===== config.mk =====
export PLATFORM = asap7
export DESIGN_NAME = hazard_forward_ctrl
export DESIGN_NICKNAME = d
export VERILOG_FILES = /design/src/rtl/riscv_ctrl_pkg.sv /design/src/rtl/fwd_tracker.sv /design/src/rtl/hazard_forward_ctrl.sv
export SDC_FILE = /design/constraint.sdc
export NUM_CORES = 1
export LEC_CHECK = 0
export ABC_AREA = 0
export BUFFER_PORTS_ARGS = -buffer_cell BUFx3_ASAP7_75t_R
export CORE_MARGIN = 1
export CORE_UTILIZATION = 53
export CORNER = BC
export CTS_CLUSTER_DIAMETER = 25
export DETAILED_ROUTE_END_ITERATION = 10
export MAX_ROUTING_LAYER = M5
export PLACE_DENSITY = 0.94
export SLEW_MARGIN = 10
export SYNTH_ARGS = -nofsm -noshare
export SYNTH_HDL_FRONTEND = slang
export SYNTH_SLANG_ARGS = --single-unit

===== constraint.sdc =====
# times in ps, capacitances in fF
create_clock -name clk -period 410 [get_ports clk]
set_clock_uncertainty 20 [all_clocks]
set_input_delay 123 -clock clk [delete_from_list [all_inputs] [get_ports clk]]
set_output_delay 123 -clock clk [all_outputs]
set_load 2 [all_outputs]

===== src/rtl/riscv_ctrl_pkg.sv =====
// Shared RV32I decode helpers and the in-flight producer record used by the hazard/forwarding controller.
package riscv_ctrl_pkg;

   localparam logic [4:0] OP_R     = 5'b01100;
   localparam logic [4:0] OP_I     = 5'b00100;
   localparam logic [4:0] OP_L     = 5'b00000;
   localparam logic [4:0] OP_S     = 5'b01000;
   localparam logic [4:0] OP_B     = 5'b11000;
   localparam logic [4:0] OP_JALR  = 5'b11001;
   localparam logic [4:0] OP_JAL   = 5'b11011;
   localparam logic [4:0] OP_AUIPC = 5'b00101;
   localparam logic [4:0] OP_LUI   = 5'b01101;
   localparam logic [4:0] OP_CSR   = 5'b11100;

   typedef struct packed {
      logic       valid;
      logic [4:0] rd;
      logic       is_load;
   } trk_entry_t;

   localparam int ENTRY_W = $bits(trk_entry_t);

   // Writes to x0 are discarded, so they never need forwarding.
   function automatic logic is_producer(input logic [31:0] inst);
      logic [4:0] op;
      op = inst[6:2];
      return (inst[1:0] == 2'b11) && (inst[11:7] != 5'd0) &&
             (op inside {OP_R, OP_I, OP_L, OP_JALR, OP_JAL, OP_AUIPC, OP_LUI});
   endfunction

   function automatic logic reads_rs1(input logic [31:0] inst);
      logic [4:0] op;
      op = inst[6:2];
      return op inside {OP_R, OP_I, OP_L, OP_S, OP_B, OP_JALR, OP_CSR};
   endfunction

   function automatic logic reads_rs2(input logic [31:0] inst);
      logic [4:0] op;
      op = inst[6:2];
      return op inside {OP_R, OP_S, OP_B};
   endfunction

endpackage


===== src/rtl/fwd_tracker.sv =====
// Shift register of in-flight destination records; slot 0 is stage 1 (the stage right after decode).
module fwd_tracker
   import riscv_ctrl_pkg::*;
#(
   parameter int NUM_FWD_STAGES = 2,
   parameter int FLUSH_DEPTH    = 1
) (
   input  logic                              clk,
   input  logic                              rst,
   input  logic                              push,
   input  logic                              flush,
   input  logic [ENTRY_W-1:0]                entry,
   output logic [NUM_FWD_STAGES*ENTRY_W-1:0] entries
);

   logic [NUM_FWD_STAGES-1:0][ENTRY_W-1:0] stg;

   always_ff @(posedge clk) begin
      if (rst) begin
         stg <= '0;
      end else begin
         stg[0] <= (push && !flush) ? entry : '0;
         // A flush squashes the youngest FLUSH_DEPTH-1 older slots as they advance.
         for (int j = 1; j < NUM_FWD_STAGES; j++)
            stg[j] <= (flush && (j < FLUSH_DEPTH)) ? '0 : stg[j-1];
      end
   end

   assign entries = stg;

endmodule


===== src/rtl/hazard_forward_ctrl.sv =====
// Decode-stage load-use stall and operand-forward select controller.
// Optional HAZARD_FWD_PERF_CNT_EN adds saturating stall/forward event counters.
module hazard_forward_ctrl
   import riscv_ctrl_pkg::*;
#(
   parameter int NUM_FWD_STAGES = 2,
   parameter int LOAD_LAT       = 1,
   parameter int FLUSH_DEPTH    = 1,
   parameter int SEL_W          = $clog2(NUM_FWD_STAGES + 1)
) (
   input  logic             clk,
   input  logic             rst,
   input  logic [31:0]      inst,
   input  logic             inst_valid,
   input  logic             flush,
   output logic             stall,
   output logic             stall_q,
   output logic [SEL_W-1:0] fwd_sel_a,
   output logic [SEL_W-1:0] fwd_sel_b,
   output logic [SEL_W-1:0] fwd_sel_a_q,
   output logic [SEL_W-1:0] fwd_sel_b_q
`ifdef HAZARD_FWD_PERF_CNT_EN
   ,
   output logic [31:0]      stall_cycles,
   output logic [31:0]      fwd_events
`endif
);

   localparam int TW = NUM_FWD_STAGES * ENTRY_W;

   logic [TW-1:0]  entries;
   logic [SEL_W:0] pick_a, pick_b;
   trk_entry_t     dec_entry;
   logic           push;

   // Returns {unresolved, select}; scanning oldest to youngest lets the youngest match win.
   function automatic logic [SEL_W:0] pick(input logic [4:0] rs, input logic en,
                                           input logic [TW-1:0] ents);
      trk_entry_t       e;
      logic [SEL_W-1:0] sel;
      logic             unres;
      sel   = '0;
      unres = 1'b0;
      for (int k = NUM_FWD_STAGES; k >= 1; k--) begin
         e = ents[(k-1)*ENTRY_W +: ENTRY_W];
         if (en && (rs != 5'd0) && e.valid && (e.rd == rs)) begin
            unres = e.is_load && (k <= LOAD_LAT);
            sel   = unres ? '0 : SEL_W'(k);
         end
      end
      return {unres, sel};
   endfunction

   assign dec_entry = {is_producer(inst), inst[11:7], inst[6:2] == OP_L};
   assign pick_a    = pick(inst[19:15], reads_rs1(inst), entries);
   assign pick_b    = pick(inst[24:20], reads_rs2(inst), entries);

   assign stall     = inst_valid & ~flush & (pick_a[SEL_W] | pick_b[SEL_W]);
   assign fwd_sel_a = flush ? '0 : pick_a[SEL_W-1:0];
   assign fwd_sel_b = flush ? '0 : pick_b[SEL_W-1:0];
   assign push      = inst_valid & ~stall;

   fwd_tracker #(
      .NUM_FWD_STAGES (NUM_FWD_STAGES),
      .FLUSH_DEPTH    (FLUSH_DEPTH)
   ) u_trk (
      .clk     (clk),
      .rst     (rst),
      .push    (push),
      .flush   (flush),
      .entry   (dec_entry),
      .entries (entries)
   );

   always_ff @(posedge clk) begin
      if (rst) begin
         stall_q     <= 1'b0;
         fwd_sel_a_q <= '0;
         fwd_sel_b_q <= '0;
      end else begin
         stall_q     <= stall;
         fwd_sel_a_q <= (stall || flush) ? '0 : fwd_sel_a;
         fwd_sel_b_q <= (stall || flush) ? '0 : fwd_sel_b;
      end
   end

`ifdef HAZARD_FWD_PERF_CNT_EN
   always_ff @(posedge clk) begin
      if (rst) begin
         stall_cycles <= '0;
         fwd_events   <= '0;
      end else begin
         if (stall && (stall_cycles != 32'hFFFF_FFFF))
            stall_cycles <= stall_cycles + 32'd1;
         if (((fwd_sel_a != '0) || (fwd_sel_b != '0)) && !flush && (fwd_events != 32'hFFFF_FFFF))
            fwd_events <= fwd_events + 32'd1;
      end
   end
`endif

endmodule


==> results of run 1 <==
-- worst register-to-register path, stage delays in order (launching register included) --
cell	delay, ps
DFFHQNx1	54
XNOR2x1	21
OR4x1	26
OR3x1	25
OR4x2	39
BUFx3	17
NOR2x1	7
-- report_power, final --
group          total (mW)  internal (mW)  switching, mW
registers          0.0677         0.0667        0.00105
logic              0.0275         0.0171         0.0104
clock network      0.0376         0.0158         0.0218
total               0.133         0.0996         0.0333
-- per-layer routing --
metal  share of wire  vias to the layer above
M7                 0                        -
M4             0.095                       19
M3              0.53                       65
M1                 -                      443
M6                 0                        0
M2              0.31                      544
M5             0.061                        0
-- cell type report --
cell class	count	area [um^2]
multi-input combinational	75	9.04
fill	130	6.87
sequential	18	5.25
timing repair buffer	40	3.79
tap	38	1.11
inverter	11	0.481
clock buffer	4	0.335
-- worst paths after layout --
check / to / slack, ps / cells after the start
worst max register to register: fwd_sel_a_q[0] / 195 / 6
worst max-delay path: stall / 2 / 7
worst min-delay path: u_trk.entries[13] / 22 / 1
worst min register to register: u_trk.entries[13] / 22 / 1
-- registers in the layout, summed over array words and instances (netlist names) --
name and flops:
fwd_sel_b_q 2, u_trk.entries 13, fwd_sel_a_q 2, stall_q 1
-- timing repair --
item                                    in CTS  in global routing
setup buffers                                0                  1
resized for setup                            0                  7
pin swaps                                    1                  4
endpoints found under the setup margin       2                  2
-- cells by family after synthesis --
family / after synthesis / synth area share
xor+xnor: 19 / 0.207
compound gates: 10 / 0.0821
flops: 18 / 0.352
simple gates: 46 / 0.317
buf+inv: 13 / 0.0420
-- cell usage in the layout (no fill, tap or decap), types with 2 or more instances in the layout --
master / n
AND3x1: 6
AND4x1: 5
AND5x1: 2
AO21x1: 2
AOI211x1: 2
BUFx2: 3
BUFx3: 37
BUFx6f: 2
DFFHQNx1: 18
INVx1: 11
NAND2x1: 3
NOR2x1: 14
NOR3x1: 2
OA211x2: 2
OA21x2: 2
OR3x1: 3
OR4x1: 3
OR5x1: 2
XNOR2x1: 3
XNOR2x2: 2
XOR2x2: 14
==> results.toml, run 1 <==
[floorplanning]
core-area_um2 = 26.9
fp.dieH_um = 7.30
die_w_um = 7.30
start_util = 0.555
io_pins = 46
num_rows = 19
dieArea_um2 = 53.3

[timing]
tns_ps = 0
whs_ps = 22.4
max_freq_ghz = 2.45
finalSetupViolations = 0
grt_setup_unrepaired = "yes"
period_needed_ps = 408
fin_crit_sh = 0.995
maxSlewViolCount = 0
hold_viol_final = 0
slew_headroom = 0.871
timing.final.ws_setup_ps = 1.85
worstMarginPinSlew_ps = 41.2

[placed_design]
place_area_um2 = 19.3
dpl.cell_count = 181
dp_hpwl_um = 256
globalplace.congestion = 0.553
port_buffers = 35
pre_cts_ws_ps = -0.766

[logic_synthesis]
netlist_top_cells_area = "DFFHQNx1 35%, XOR2x2 15%, NOR2x1 8.2%"
synth_common_cells = "18 x DFFHQNx1, 14 x NOR2x1, 14 x XOR2x2"
synthFlopType = "DFFHQNx1"
ys_ff_latch = 18
syn-cell-area_um2 = 14.9
syn_avg_cell_area_um2 = 0.141
synth.most_common_cell = "DFFHQNx1"
synth_cell_type_count = 27
syn_nets = 142
yosysTopAreaCell = "DFFHQNx1"
netlist_instances = 106
synth-async-reset-ratio = 0
yosys_warnings = 1
synth_top_cell_area_share = 0.352
seq_area_frac_synth = 0.352

[critical_path]
crit_path_max_incr_delay_ps = 39
path_delay_family = "simple AND/OR/NAND/NOR gates"
cp_slowest_cell = "OR4x2"
crit_required_ps = 267
critPathCaptureType = "output port"
cp.arrival_ps = 265
crit_chain = "BUFx12f > XNOR2x1 > OR4x1 > OR3x1 > OR4x2 > AOI211x1 > BUFx3"
r2r_start = "u_trk.entries[5]"
cp.buffers_inverters = 2
crit_fanout = 4
crit_type = "primary input to output port"
critPathLaunch = "inst[16]"
worstSetupStartpointType = "primary input"

[clocking]
clockBufferDepth = 2
cts_tree = "built"
cts_max_level = 1
path_clk_slew_ps = 24
hold_buffers = 0
cts_root_buf = "BUFx2"
clock_latency_ps = 34
clock_sink_count = 18
cts_inserted_buffers = 3

[layout]
nNetsFinal = 185
area_growth_pct = 34.1
finalNonFillerCells = 186
final_core_util = 0.744
final_cell_area_um2 = 20.0
antenna_cells = 0
drive_gt1_frac = 0.473

[grt]
grt_pass1_vias = 1124
busiest_layer = "M3"
use_m4 = 0.0333
gr-usage-m3 = 0.168
overflow = 0
use_m2 = 0.117
grt_pass1_wl_um = 469
gr-usage-all-layers = 0.0946
grt_max_degree = 11

[power]
peakVddDrop_v = 0.00272
p_total_mw = 0.133
power_density_nw_per_um2 = 6640
power_leakage_nw = 12.9

[status]
status = "completed"

[drt]
firstDrtPassIters = 2
vias = 1071
ant_nets = 0
drc = 0
dr_wl_m3_um = 156
drt_iter0_drc = 2
wl_m4_um = 28
wirelength_um = 296
wire_per_inst_um = 1.59
m2_length_um = 93
via_per_inst = 5.76

[worst_hold_path]
hp-class = "flip-flop to flip-flop"
hp-start = "u_trk.entries[6]"

[job]
maxCapViolCount = 0
Note: power is estimated with default switching activity, not from simulation.
==> run 2: changes to the inputs <==
--- a/config.mk
+++ b/config.mk
@@ -8,12 +8,13 @@
 export ABC_AREA = 0
 export BUFFER_PORTS_ARGS = -buffer_cell BUFx3_ASAP7_75t_R
 export CORE_MARGIN = 1
-export CORE_UTILIZATION = 53
+export CORE_UTILIZATION = 29
 export CORNER = BC
 export CTS_CLUSTER_DIAMETER = 25
 export DETAILED_ROUTE_END_ITERATION = 10
+export GPL_TIMING_DRIVEN = 0
 export MAX_ROUTING_LAYER = M5
-export PLACE_DENSITY = 0.94
+export PLACE_DENSITY = 0.61
 export SLEW_MARGIN = 10
 export SYNTH_ARGS = -nofsm -noshare
 export SYNTH_HDL_FRONTEND = slang
==> run 2 against run 1 <==
Flip-flop and latch count unchanged. Total power down 1.2%. First-iteration DRC count grew to 5.5 times the previous value. Fmax up 0.15%. Non-clock buffer count shrank 2. Largest power group unchanged. Clock power down 2%. Die area increased by 58%. Via count down 0.65%. Critical path depth unchanged. Sequential share of layout area down 0.41 points. Sequential power is essentially flat. Hold slack got worse by 0.84 ps.
==> results.toml, run 2 (synthesis gave the netlist of run 1 again) <==
[power]
power_leakage_nw = 12.9
peakVddDrop_v = 0.00117
p_comb_frac = 0.204
p_clk_frac = 0.280
p_sw_mw = 0.0322
power_density_nw_per_um2 = 6460
power.internal_mw = 0.0991
power_frac_seq = 0.516
swShare = 0.245

[drt]
wirelength_um = 290
via_per_inst = 5.37
wire_per_inst_um = 1.46
drt_iter0_drc = 11
firstDrtPassIters = 3
vias = 1064
drc = 0
ant_nets = 0

[grt]
grt_max_degree = 11
grt_pass1_wl_um = 479
grt_pass1_vias = 1074
gr-usage-all-layers = 0.0577
overflow = 0

[timing]
max_freq_ghz = 2.45
whs_ps = 21.5
timing.final.ws_setup_ps = 2.47
worstMarginPinSlew_ps = 40.5
slew_headroom = 0.873
maxSlewViolCount = 0
period_needed_ps = 408
finalSetupViolations = 0
fin_crit_sh = 0.994
hold_viol_final = 0

[clocking]
cts_tree = "built"
path_clk_slew_ps = 23
cts_max_level = 1
cts_inserted_buffers = 3
cts_root_buf = "BUFx2"
clock_latency_ps = 33
clockBufferDepth = 2
clock_sink_count = 18
hold_buffers = 0

[layout]
antenna_cells = 0
fill_cells = 249
final_cell_area_um2 = 20.3
area_growth_pct = 36.3
largest_reg_flops = 13
layout_commonest_cell = "BUFx3"
drive_gt1_frac = 0.466
nNetsFinal = 183
final_cell_mix = "33 x BUFx3, 18 x DFFHQNx1, 14 x XOR2x2, 14 x NOR2x1, 11 x INVx1"
finalNonFillerCells = 198
final_core_util = 0.406

[job]
maxCapViolCount = 0

[critical_path]
cp_slowest_cell = "OR4x2"
crit_required_ps = 267
crit_type = "primary input to output port"
cp.arrival_ps = 265
path_delay_family = "simple AND/OR/NAND/NOR gates"
crit_path_max_incr_delay_ps = 38
crit_fanout = 4
crit_chain = "BUFx12f > XNOR2x1 > OR4x1 > OR3x1 > OR4x2 > AOI211x1 > BUFx3"
cp.buffers_inverters = 2
worstSetupStartpointType = "primary input"
critPathCaptureType = "output port"

[floorplanning]
start_util = 0.298
dieArea_um2 = 84.1
die_w_um = 9.17
io_pins = 46
fp.dieH_um = 9.17
core-area_um2 = 50.0
num_rows = 26

[placed_design]
port_buffers = 33
pre_cts_ws_ps = -4.59
dpl.cell_count = 191
place_area_um2 = 19.3
globalplace.congestion = 0.540
dp_hpwl_um = 253

[status]
status = "completed"

[worst_hold_path]
hp-class = "flip-flop to flip-flop"
## run 2: metal layers
layer / routed length [um] / share of wire / up-vias / track usage
M2: 115 / 0.40 / 552 / 0.0924
M6: 0 / 0 / 0 / -
M4: 23 / 0.079 / 18 / 0.0225
M3: 134 / 0.46 / 55 / 0.0846
M5: 16 / 0.055 / 0 / 0.0175
M7: 0 / 0 / - / -
M1: - / - / 439 / -
## run 2: area by class of cell
type / count / area (um^2) / share of cell area
multi-input combinational: 75 / 9.04 / 0.445
sequential: 18 / 5.25 / 0.258
inverter: 11 / 0.481 / 0.0237
clock buffer: 4 / 0.335 / 0.0165
tap: 52 / 1.52 / 0.0746
timing repair buffer: 36 / 3.56 / 0.175
buffer: 2 / 0.146 / 0.00717
## run 2: per-stage QoR
stage | setup TNS (ps) | total power, mW
2_1_floorplan | 0 | 0.0848
3_5_place_dp | -8.45 | 0.0959
4_1_cts | 0 | 0.131
3_3_place_gp | -5.21 | 0.0956
5_1_grt | -0.861 | 0.135
6_report | 0 | 0.131
## run 2: path summary, 6_finish.rpt
| path | endpoint | from | depth (start not counted) | slack [ps] |
|---|---|---|---|---|
| min | u_trk.entries[13] | u_trk.entries[6] | 1 | 22 |
| max reg2reg | u_trk.entries[0] | u_trk.entries[5] | 7 | 194 |
| min reg2reg | u_trk.entries[13] | u_trk.entries[6] | 1 | 22 |
| max | stall | inst[16] | 7 | 2 |
## run 2: what timing repair did
action                                  in CTS  in global routing
cloned                                       0                  0
hold endpoints to repair                     0                  0
pin swaps                                    3                  3
gates resized for setup                      1                  7
endpoints found under the setup margin       2                  2
setup buffers                                1                  2
## run 2: power groups by stage
| stage | Combinational, mW | Sequential [mW] | Clock [mW] |
|---|---|---|---|
| detailed placement | 0.0255 | 0.0705 | 0 |
| floorplan | 0.0144 | 0.0703 | 0 |
| finish | 0.0267 | 0.0677 | 0.0368 |
| global route | 0.0278 | 0.0678 | 0.0397 |
| CTS | 0.0256 | 0.0678 | 0.0378 |
| global placement | 0.0251 | 0.0705 | 0 |
